[src/rtl/negate_share_arbiter.sv]
// negate_share_arbiter: shares one two's-complement negate stage among
// NUM_REQ valid/ready requesters using round-robin arbitration.
//
// Ports:
//   clk, rst_n        clock and asynchronous active-low reset
//   in_data/in_valid  packed per-requester operands and their valids
//   in_ready          one-hot operand accept toward the granted requester
//   out_data          shared result bus (registered negated operand)
//   out_valid         one-hot result valid toward the owning requester
//   out_ready         per-requester result accept
//   done_count        completed result handshakes, wraps at 16 bits
module negate_share_arbiter #(
    parameter int WIDTH   = 32,
    parameter int NUM_REQ = 4,
    parameter int TAG_W   = 2
) (
    input  logic                       clk,
    input  logic                       rst_n,
    input  logic [NUM_REQ*WIDTH-1:0]   in_data,
    input  logic [NUM_REQ-1:0]         in_valid,
    output logic [NUM_REQ-1:0]         in_ready,
    output logic [WIDTH-1:0]           out_data,
    output logic [NUM_REQ-1:0]         out_valid,
    input  logic [NUM_REQ-1:0]         out_ready,
    output logic [15:0]                done_count
);

    typedef enum logic {
        EMPTY = 1'b0,
        FULL  = 1'b1
    } state_t;

    state_t             state;
    state_t             state_d;
    logic [TAG_W-1:0]   ptr;
    logic [TAG_W-1:0]   res_tag;
    logic [WIDTH-1:0]   res_data;
    logic [WIDTH-1:0]   ops [NUM_REQ];

    logic               gnt_found;
    logic [TAG_W-1:0]   gnt_idx;
    logic               res_hs;
    logic               can_accept;
    logic               accept;

    for (genvar i = 0; i < NUM_REQ; i++) begin : g_ops
        assign ops[i] = in_data[i*WIDTH +: WIDTH];
    end

    // Scan from the highest offset down so the lowest offset from ptr wins.
    always_comb begin
        int j;
        j         = 0;
        gnt_found = 1'b0;
        gnt_idx   = '0;
        for (int k = NUM_REQ - 1; k >= 0; k--) begin
            j = int'(ptr) + k;
            if (j >= NUM_REQ) begin
                j = j - NUM_REQ;
            end
            if (in_valid[j]) begin
                gnt_found = 1'b1;
                gnt_idx   = TAG_W'(j);
            end
        end
    end

    // A new operand may be taken when the result register is empty or is
    // being drained this very cycle, which gives one result per cycle.
    assign res_hs     = (state == FULL) && out_ready[res_tag];
    assign can_accept = rst_n && ((state == EMPTY) || res_hs);
    assign accept     = can_accept && gnt_found;

    always_comb begin
        in_ready  = '0;
        out_valid = '0;
        state_d   = state;
        if (accept) begin
            in_ready = NUM_REQ'(1) << gnt_idx;
        end
        if (state == FULL) begin
            out_valid = NUM_REQ'(1) << res_tag;
        end
        unique case (state)
            EMPTY: begin
                if (accept) begin
                    state_d = FULL;
                end
            end
            FULL: begin
                if (res_hs && !accept) begin
                    state_d = EMPTY;
                end
            end
            default: state_d = EMPTY;
        endcase
    end

    assign out_data = res_data;

    always_ff @(posedge clk or negedge rst_n) begin
        if (!rst_n) begin
            state      <= EMPTY;
            ptr        <= '0;
            res_tag    <= '0;
            res_data   <= '0;
            done_count <= '0;
        end else begin
            state <= state_d;
            if (res_hs) begin
                done_count <= done_count + 16'd1;
            end
            if (accept) begin
                res_data <= -ops[gnt_idx];
                res_tag  <= gnt_idx;
                if (gnt_idx == TAG_W'(NUM_REQ - 1)) begin
                    ptr <= '0;
                end else begin
                    ptr <= gnt_idx + 1'b1;
                end
            end
        end
    end

endmodule

[config.mk]
export PLATFORM = asap7
export DESIGN_NAME = negate_share_arbiter
export DESIGN_NICKNAME = d
export VERILOG_FILES = /design/src/rtl/negate_share_arbiter.sv
export SDC_FILE = /design/constraint.sdc
export NUM_CORES = 1
export LEC_CHECK = 0
export BUFFER_PORTS_ARGS = -buffer_cell BUFx4_ASAP7_75t_R
export CAP_MARGIN = 30
export CORE_UTILIZATION = 40
export CORNER = BC
export DETAILED_ROUTE_END_ITERATION = 10
export GPL_ROUTABILITY_DRIVEN = 0
export GPL_TIMING_DRIVEN = 0
export MAX_ROUTING_LAYER = M5
export PLACE_DENSITY = 0.72
export SLEW_MARGIN = 20
export SYNTH_ARGS = -nofsm -noshare
export SYNTH_HDL_FRONTEND = slang
export SYNTH_SLANG_ARGS = --single-unit
[constraint.sdc]
# times in ps, capacitances in fF
create_clock -name clk -period 375 [get_ports clk]
set_clock_uncertainty 15 [all_clocks]
set_input_delay 18.75 -clock clk [delete_from_list [all_inputs] [get_ports clk]]
set_output_delay 18.75 -clock clk [all_outputs]
set_load 1 [all_outputs]
==> flow_metrics.py, run 1 <==
metrics = {
    "status": {
        "status": "complete, no violations",
    },
    "yosys": {
        "ys_warn_count": 1,
        "synthArstFlopShare_pct": 100.0,
        "seq_area_frac_synth_pct": 24.33,
        "yosysTopAreaCell": "DFFASRHQNx1",
        "ys_ff_latch": 53,
        "synth_area_leaders": "DFFASRHQNx1 (24%), OA31x2 (12%), OA211x2 (6.9%), OAI21x1 (5.4%), OA21x2 (5.1%)",
        "synth.top_cell.area_share_pct": 24.33,
        "netlist_area_um2": 82.57,
        "synth_cell_types": 33,
        "synth_area_per_cell_um2": 0.1268,
        "synthFlopType": "DFFASRHQNx1",
        "syn_inst": 651,
    },
    "power": {
        "p_leak_uw": 0.06361,
        "p_clk_share_pct": 5.8,
        "max-vdd-ir-drop_v": 0.004830,
        "power.switching_uw": 865.0,
        "pwr-share-comb_pct": 73.7,
        "p_int_uw": 1181,
        "power.density_mw_per_mm2": 18690,
        "swShare_pct": 42.28,
        "pwr-share-seq_pct": 20.5,
        "total_power_uw": 2046,
    },
    "clocking": {
        "cts.htree.levels": 2,
        "clock_sinks": 53,
        "cts_tree": "done",
        "cts-root-buf": "BUFx4",
        "clk_pin_slew_ps": 25,
        "clk_path_buf_depth": 2,
        "clock_latency_ps": 46,
        "cts_made_buffers": 5,
    },
    "floorplan": {
        "io_pins": 194,
        "initial_core_util_pct": 41.10,
        "fp.dieH_um": 16.37,
        "row_count": 52,
        "core_um2": 200.9,
        "die_x_um": 16.37,
        "die_area_um2": 267.9,
    },
    "worst_setup_path": {
        "worstSetupEndpointType": "flop",
        "arrival_ps": 386,
        "worstPathMaxFanout": 10,
        "start_kind": "flop",
        "critical_path_class": "flop to flop",
        "crit_required_ps": 392,
    },
    "routing": {
        "wl_um": 2308,
        "drt.antenna.violating_nets": 0,
        "vias": 7251,
        "wl_m4_um": 282,
        "drcViolationCount": 0,
        "wire_per_inst_um": 2.272,
        "drt_first_pass_iters": 4,
        "first_iter_violations": 197,
        "vias_per_cell": 7.137,
        "route.m3.wl_um": 1110,
        "wl_m2_um": 795,
    },
    "layout": {
        "final_common_cell": "BUFx4",
        "final_net_count": 1049,
        "drive_above_1_share_pct": 51.86,
        "synthToLayoutAreaGrowth_pct": 32.56,
        "nFillCells": 1131,
        "layout_common_cells": "BUFx4 (198), INVx1 (87), DFFASRHQNx1 (53), TIEHIx1 (53), OA211x2 (49)",
        "antenna-diode-count": 0,
    },
    "worst_hold_path": {
        "hp-class": "input port to flop",
    },
    "timing": {
        "worst_slack_ps": 5.894,
        "maxSlewViolCount": 0,
        "fmax_mhz": 2709,
        "slew_headroom_pct": 42.42,
        "fin_crit_ps": 369.1,
        "finalSetupViolCount": 0,
        "worst_pin_slew_ps": 184.3,
        "hold_viol_final": 0,
        "rsz0062_at_grt": "no",
        "finalCritPeriodShare_pct": 98.43,
    },
    "global_routing": {
        "grt_util_all_layers_pct": 13.32,
        "grt_pass1_wl_um": 3468,
        "grt_max_degree": 54,
        "grt_pass1_vias": 6662,
        "globalRoute.totalOverflow": 0,
    },
    "placed_design": {
        "io_buffers": 193,
        "dpl_worst_slack_ps": -3.885,
        "dp_hpwl_um": 1936,
    },
    "run": {
        "max_cap_violations": 0,
    },
}
## power by group through the flow
stage	combinational [µW]	clock (µW)	sequential (µW)
2_1_floorplan	1140	0	419
3_3_place_gp	1490	0	428
3_5_place_dp	1500	0	429
4_1_cts	1510	119	420
5_1_grt	1570	125	426
6_report	1510	118	420
## flip-flops by register name, indices dropped and copies added, names as in the netlist
register and count:
state 1, out_data 32, ptr 2, done_count 16
res_tag 2
## final timing paths
kind                                           from  depth (start not counted)                   endpoint  slack [ps]
max                              ptr[1]$_DFFE_PN0P_                         13   out_data[14]$_DFFE_PN0P_           6
min                                     in_data[52]                          5   out_data[20]$_DFFE_PN0P_           3
max reg2reg                      ptr[1]$_DFFE_PN0P_                         13   out_data[14]$_DFFE_PN0P_           6
min reg2reg                out_data[21]$_DFFE_PN0P_                          1   out_data[21]$_DFFE_PN0P_          29
max in group asynchronous                     rst_n                          4  done_count[6]$_DFFE_PN0P_         274
min in group asynchronous                     rst_n                          4    out_data[4]$_DFFE_PN0P_          27
## logic make-up after synthesis
group / after synthesis / share of synthesized area [%]
AO/OA/AOI/OAI: 229 / 38.12
AND/OR/NAND/NOR: 201 / 22.64
buffers and inverters: 144 / 10.38
flip-flops: 53 / 24.33
XOR/XNOR: 23 / 4.468
other: 1 / 0.05298
## critical path: stages, from the launching register on
cell,delay (ps)
DFFASRHQNx1,55
BUFx3,22
AND3x1,12
AO221x1,23
BUFx6f,17
BUFx12f,18
OA31x2,19
OA21x2,17
OR4x1,35
OR3x2,37
NOR3x2,14
BUFx4f,21
XNOR2x2,29
AOI21x1,9
## layer usage
| layer | global-route usage [%] | up-vias | share of wire (%) |
|---|---|---|---|
| M1 | - | 2803 | - |
| M2 | 22.13 | 3825 | 34 |
| M3 | 21.02 | 499 | 48 |
| M4 | 3.558 | 124 | 12 |
| M5 | 3.125 | 0 | 5.2 |
| M6 | - | 0 | 0 |
| M7 | - | - | 0 |
## synthesized netlist by cell type, drive strengths merged (7+ instances only)
cell type,n
NAND2,26
AOI21,7
AND3,33
OA21,41
XNOR2,20
AND2,36
OR4,18
DFFASRHQN,53
AOI211,8
OA211,49
AND4,26
BUF,57
INV,87
AO21,27
OA31,44
OR3,42
OAI21,38
## final cells by class
class	instances	area, µm²	area share, %
multi-input combinational	453	54.00	49.34
timing repair buffer	201	20.35	18.60
sequential	53	20.09	18.36
buffer	57	4.811	4.396
inverter	87	3.805	3.477
tap	104	3.033	2.771
tie	53	2.318	2.118
clock inverter	3	0.5249	0.4796
clock buffer	5	0.5103	0.4662
## repair_timing
action,4_1_cts,5_1_grt
endpoints found under the setup margin,8,8
hold buffers,3,0
pin swaps,0,1
endpoints found under the hold margin,53,0
resized for setup,1,3
setup buffers,2,3
## metrics by stage
| stage | hold slack [ps] | setup TNS [ps] | instances | area [µm²] | util, % |
|---|---|---|---|---|---|
| 6_report | 2.986 | 0 | 1016 | 109.5 | 54.48 |
| 5_1_grt | 2.889 | 0 | 1016 | 109.5 | 54.48 |
| 4_1_cts | 1.613 | 0 | 1013 | 109.0 | 54.27 |
| 3_5_place_dp | 22.52 | -7.570 | 1000 | 107.6 | 53.54 |
| 3_3_place_gp | 23.21 | -10.00 | 1000 | 107.6 | 53.54 |
| 2_1_floorplan | -13.15 | 0 | 703 | 84.84 | - |
(Power assumes the default switching activity.)
==> run 2, diff against run 1 <==
BUFFER_PORTS_ARGS = not set   (was -buffer_cell BUFx4_ASAP7_75t_R)
CORE_ASPECT_RATIO = 0.75   (was not set)
DONT_BUFFER_PORTS = 1   (was not set)
PLACE_DENSITY = 0.64   (was 0.72)
==> run 2 against run 1 <==
  * First-iteration DRC count down 29%
  * Sequential power hardly changed
  * Critical path depth decreased by 1
  * Final cell count decreased by 18%
  * Die area increased by 0.22%
==> flow_metrics.py, run 2 (same netlist as run 1, synthesis figures left out) <==
metrics = {
    "timing": {
        "slew_headroom_pct": 35.22,
        "hold_viol_final": 0,
        "worst_pin_slew_ps": 207.3,
        "tns_ps": 0,
        "worst_slack_ps": 5.971,
        "rsz0062_at_grt": "yes",
        "fin_crit_ps": 369.0,
        "fmax_mhz": 2710,
        "finalSetupViolCount": 0,
        "finalCritPeriodShare_pct": 98.41,
        "fin_hold_ws_ps": 1.058,
        "maxSlewViolCount": 0,
    },
    "layout": {
        "antenna-diode-count": 0,
        "drive_above_1_share_pct": 41.18,
        "final_common_cell": "INVx1",
        "largest_reg_flops": 32,
        "synthToLayoutAreaGrowth_pct": 10.45,
        "final_net_count": 880,
        "layout_common_cells": "INVx1 (87), BUFx2 (65), DFFASRHQNx1 (53), TIEHIx1 (53), OA211x2 (49)",
        "post-route-util_pct": 45.42,
    },
    "worst_setup_path": {
        "worstRegToRegCells": 12,
        "crit_required_ps": 396,
        "cp_cell_sequence": "AND2x2 > AO21x1 > AO221x1 > BUFx3 > BUFx3 > BUFx4f > OAI21x1 > AND4x2 > AND4x2 > AND4x2 > AO31x2 > AO31x2",
        "critical_path_class": "flop to flop",
        "arrival_ps": 390,
        "worstSetupEndpointType": "flop",
        "start_kind": "flop",
        "slowest_stage": "DFFASRHQNx1",
        "worstPathMaxFanout": 10,
        "crit_buf_inv": 3,
        "rrSetupSlack_ps": 6,
        "critPathTopFamily": "simple AND/OR/NAND/NOR gates",
        "crit-reg2reg-launch": "ptr[1]$_DFFE_PN0P_",
        "r2r-end": "out_data[29]$_DFFE_PN0P_",
        "slowest_delay_ps": 61,
        "crit_path_frequent_cell": "AND4x2",
    },
    "floorplan": {
        "row_count": 45,
        "initial_core_util_pct": 41.13,
        "io_pins": 194,
        "fp.dieH_um": 14.44,
        "die_x_um": 18.59,
        "die_area_um2": 268.5,
        "core_um2": 200.8,
    },
    "routing": {
        "drt_first_pass_iters": 4,
        "wire_per_inst_um": 2.886,
        "first_iter_violations": 139,
        "drcViolationCount": 0,
        "vias": 6846,
        "wl_um": 2404,
        "vias_per_cell": 8.218,
        "drt.antenna.violating_nets": 0,
    },
    "placed_design": {
        "dp_hpwl_um": 1960,
        "io_buffers": 0,
        "dpl_worst_slack_ps": 0.4665,
    },
    "clocking": {
        "clk_pin_slew_ps": 25,
        "cts-root-buf": "BUFx4",
        "clock_sinks": 53,
        "cts_made_buffers": 5,
        "cts_tree": "done",
        "cts.htree.levels": 2,
        "clk_path_buf_depth": 2,
        "clock_latency_ps": 46,
    },
    "power": {
        "power.density_mw_per_mm2": 20600,
        "max-vdd-ir-drop_v": 0.007216,
        "total_power_uw": 1879,
        "p_leak_uw": 0.04900,
    },
    "run": {
        "max_cap_violations": 0,
    },
    "global_routing": {
        "grt_pass1_wl_um": 3516,
        "grt_max_degree": 55,
        "grt_pass1_vias": 6036,
        "grt_util_all_layers_pct": 13.74,
        "globalRoute.totalOverflow": 0,
    },
    "worst_hold_path": {
        "hp-class": "input port to flop",
        "hp-start": "in_data[119]",
        "whs_endpoint": "out_data[23]$_DFFE_PN0P_",
        "worstHoldPathCells": 5,
    },
    "status": {
        "status": "complete, no violations",
    },
}
run 2: stage by stage:
stage / area [µm²] / cells
2_1_floorplan: 84.84 / 703
3_3_place_gp: 87.47 / 793
3_5_place_dp: 87.47 / 793
4_1_cts: 90.85 / 832
5_1_grt: 91.20 / 833
6_report: 91.20 / 833
run 2: layout make-up:
cell class	count	area (µm²)
Fill cell	993	109.6
Multi-Input combinational cell	453	54.03
Sequential cell	53	20.09
Buffer	57	4.884
Inverter	87	3.805
Tap cell	90	2.624
Timing Repair Buffer	32	2.420
Tie cell	53	2.318
Clock buffer	5	0.5103
Clock inverter	3	0.5103
run 2: report_power, final:
| part | switching [µW] | leakage, µW | internal, µW |
|---|---|---|---|
| Sequential | 65.3 | 0.00638 | 356 |
| Clock | 77.4 | 0.000610 | 38.9 |
| Combinational | 712 | 0.0420 | 629 |
| Total | 855 | 0.0490 | 1020 |
run 2: worst max-delay path by stage:
stage / startpoint / endpoint / slack [ps] / cells past startpoint
5_1_grt: ptr[1]$_DFFE_PN0P_ / out_data[14]$_DFFE_PN0P_ / -0.3 / 12
6_report: ptr[1]$_DFFE_PN0P_ / out_data[29]$_DFFE_PN0P_ / 6 / 12
4_1_cts: ptr[1]$_DFFE_PN0P_ / out_data[14]$_DFFE_PN0P_ / 0.02 / 12
3_5_place_dp: ptr[1]$_DFFE_PN0P_ / out_data[19]$_DFFE_PN0P_ / 0.5 / 11
3_3_place_gp: ptr[1]$_DFFE_PN0P_ / out_data[14]$_DFFE_PN0P_ / 4 / 11
2_1_floorplan: ptr[1]$_DFFE_PN0P_ / out_data[14]$_DFFE_PN0P_ / 35 / 12
run 2: timing repair:
action / in CTS / in global routing
resized for setup: 1 / 9
hold buffers: 29 / 1
pin swaps: 1 / 1
setup buffers: 2 / 0
setup endpoints to repair: 3 / 12
hold endpoints to repair: 66 / 5
run 2: routing by layer:
layer  track usage (%)  wire length [µm]  up-vias
M2               24.56               910     3706
M7                   -                 0        -
M3               18.25               997      571
M1                   -                 -     2465
M5               2.668               102        0
M6                   -                 0        0
M4               6.769               393      104
run 2: worst reg2reg max path, stage by stage, from the launching register on:
cell	delay [ps]
DFFASRHQNx1	61
AND2x2	25
AO21x1	19
AO221x1	23
BUFx3	19
BUFx3	26
BUFx4f	23
OAI21x1	14
AND4x2	35
AND4x2	35
AND4x2	32
AO31x2	18
AO31x2	15
==> run 3, diff against run 2 <==
CELL_PAD_IN_SITES_DETAIL_PLACEMENT = 1   (was not set)
CELL_PAD_IN_SITES_GLOBAL_PLACEMENT = 1   (was not set)
PLACE_DENSITY = 0.77   (was 0.64)
==> run 3 against run 2 <==
  * Final cell count grew 0.36%
  * Clock power is essentially flat
  * Hold slack gained 0.46 ps
  * Sequential share of layout area shrank 0.13 points
==> flow_metrics.py, run 3 (same netlist as run 1, synthesis figures left out) <==
metrics = {
    "status": {
        "status": "complete, no violations",
    },
    "clocking": {
        "clk_path_buf_depth": 2,
        "cts_tree": "done",
        "cts-root-buf": "BUFx4",
        "clock_sinks": 53,
        "clk_pin_slew_ps": 25,
        "cts.htree.levels": 2,
        "cts_made_buffers": 5,
        "clock_latency_ps": 47,
    },
    "placed_design": {
        "dp_hpwl_um": 2036,
        "io_buffers": 0,
        "place_area_um2": 87.47,
        "dp_cells": 793,
    },
    "floorplan": {
        "core_um2": 200.8,
        "io_pins": 194,
        "initial_core_util_pct": 41.13,
        "die_x_um": 18.59,
        "die_area_um2": 268.5,
        "fp.dieH_um": 14.44,
        "row_count": 45,
    },
    "worst_setup_path": {
        "worstRegToRegCells": 14,
        "crit_required_ps": 393,
        "worstSetupEndpointType": "flop",
        "rrSetupSlack_ps": 3,
        "crit-reg2reg-launch": "ptr[1]$_DFFE_PN0P_",
        "start_kind": "flop",
        "crit_path_frequent_cell": "BUFx6f",
        "worstSetupStartpoint": "ptr[1]$_DFFE_PN0P_",
        "critical_path_class": "flop to flop",
        "crit_end": "out_data[29]$_DFFE_PN0P_",
        "worstPathMaxFanout": 7,
        "r2r-end": "out_data[29]$_DFFE_PN0P_",
        "slowest_stage": "DFFASRHQNx1",
        "cp_cell_sequence": "BUFx6f > AND3x1 > AO221x1 > BUFx6f > BUFx6f > BUFx6f > OA31x2 > OA21x2 > OR3x1 > OR5x2 > NOR3x2 > BUFx6f > AO31x2 > AO31x2",
        "slowest_delay_ps": 58,
        "arrival_ps": 390,
    },
    "routing": {
        "wl_m2_um": 912,
        "wl_m4_um": 328,
        "drt.antenna.violating_nets": 0,
        "wl_um": 2489,
        "vias": 6820,
        "drt_first_pass_iters": 4,
        "wire_per_inst_um": 2.977,
        "drcViolationCount": 0,
        "first_iter_violations": 132,
        "route.m3.wl_um": 1089,
        "vias_per_cell": 8.158,
    },
    "global_routing": {
        "grt_max_degree": 55,
        "globalRoute.totalOverflow": 0,
        "grt_pass1_vias": 6306,
        "grt_util_all_layers_pct": 14.06,
        "grt_pass1_wl_um": 3610,
    },
    "worst_hold_path": {
        "hp-class": "input port to flop",
    },
    "timing": {
        "fin_crit_ps": 372.4,
        "rsz0062_at_grt": "yes",
        "finalCritPeriodShare_pct": 99.30,
        "worst_pin_slew_ps": 200.5,
        "hold_viol_final": 0,
        "maxSlewViolCount": 0,
        "fmax_mhz": 2685,
        "slew_headroom_pct": 37.34,
        "finalSetupViolCount": 0,
    },
    "layout": {
        "post-route-util_pct": 45.69,
        "largest_reg_flops": 32,
        "final_net_count": 883,
        "layout.cells.non_filler": 836,
        "final_common_cell": "INVx1",
        "synthToLayoutAreaGrowth_pct": 11.09,
        "drive_above_1_share_pct": 41.96,
        "fin_area_um2": 91.72,
        "layout_common_cells": "INVx1 (86), BUFx2 (61), DFFASRHQNx1 (53), TIEHIx1 (53), OA211x2 (49)",
        "antenna-diode-count": 0,
    },
    "power": {
        "max-vdd-ir-drop_v": 0.006113,
        "power.density_mw_per_mm2": 20820,
        "p_leak_uw": 0.04972,
    },
    "run": {
        "max_cap_violations": 0,
    },
}
[run 3: how the worst min path moves through the flow]
stage | endpoint | cells past startpoint | startpoint | slack [ps]
after floorplan | done_count[0]$_DFFE_PN0P_ | 0 | rst_n | -13
after global placement | out_data[1]$_DFFE_PN0P_ | 0 | rst_n | -7
after detailed placement | out_data[1]$_DFFE_PN0P_ | 0 | rst_n | -9
after CTS | out_data[22]$_DFFE_PN0P_ | 5 | in_data[118] | 0.2
after global routing | state$_DFF_PN0_ | 4 | out_ready[2] | 2
final | out_data[1]$_DFFE_PN0P_ | 5 | in_data[33] | 2
[run 3: final cells by class]
cell class	instances	area [µm²]
fill	1314	109.0
sequential	53	20.09
tap	90	2.624
tie	53	2.318
multi-input combinational	453	54.18
inverter	87	3.820
timing repair buffer	35	2.945
clock inverter	3	0.2916
buffer	57	4.943
clock buffer	5	0.5103
[run 3: timing repair]
action | CTS | global route
hold buffers | 23 | 1
setup buffers | 2 | 8
pin swaps | 0 | 7
endpoints found under the setup margin | 13 | 13
endpoints found under the hold margin | 63 | 2
gates cloned | 0 | 1
gates resized for setup | 1 | 19
[run 3: metal layers]
metal / track usage (%) / up-vias / share of wire (%)
M7: - / - / 0
M6: - / 0 / 0
M5: 3.948 / 0 / 6.4
M4: 4.799 / 122 / 13
M3: 20.41 / 516 / 44
M2: 23.95 / 3711 / 37
M1: - / 2471 / -
[run 3: through the flow]
step	hold slack, ps	TNS [ps]	power (µW)	worst slack (ps)
3_5_place_dp	-8.889	-20.87	1725	-5.624
2_1_floorplan	-13.15	0	1557	34.54
5_1_grt	1.648	-15.46	1976	-4.070
4_1_cts	0.2477	0	1874	1.857
6_report	1.522	0	1910	2.607
3_3_place_gp	-7.081	-5.073	1702	-2.525
[run 3: power breakdown]
part | internal (µW) | switching, µW
Combinational | 647 | 726
Sequential | 356 | 64.7
Clock | 38.8 | 77.1
Total | 1040 | 867
[run 3: critical path: cells and delay by family, from the launching register on]
family | cells | cell delay, ps
and+or+nand+nor | 4 | 104
AOI/OAI and AO/OA | 5 | 91
buffers and inverters | 5 | 84
DFF | 1 | 58
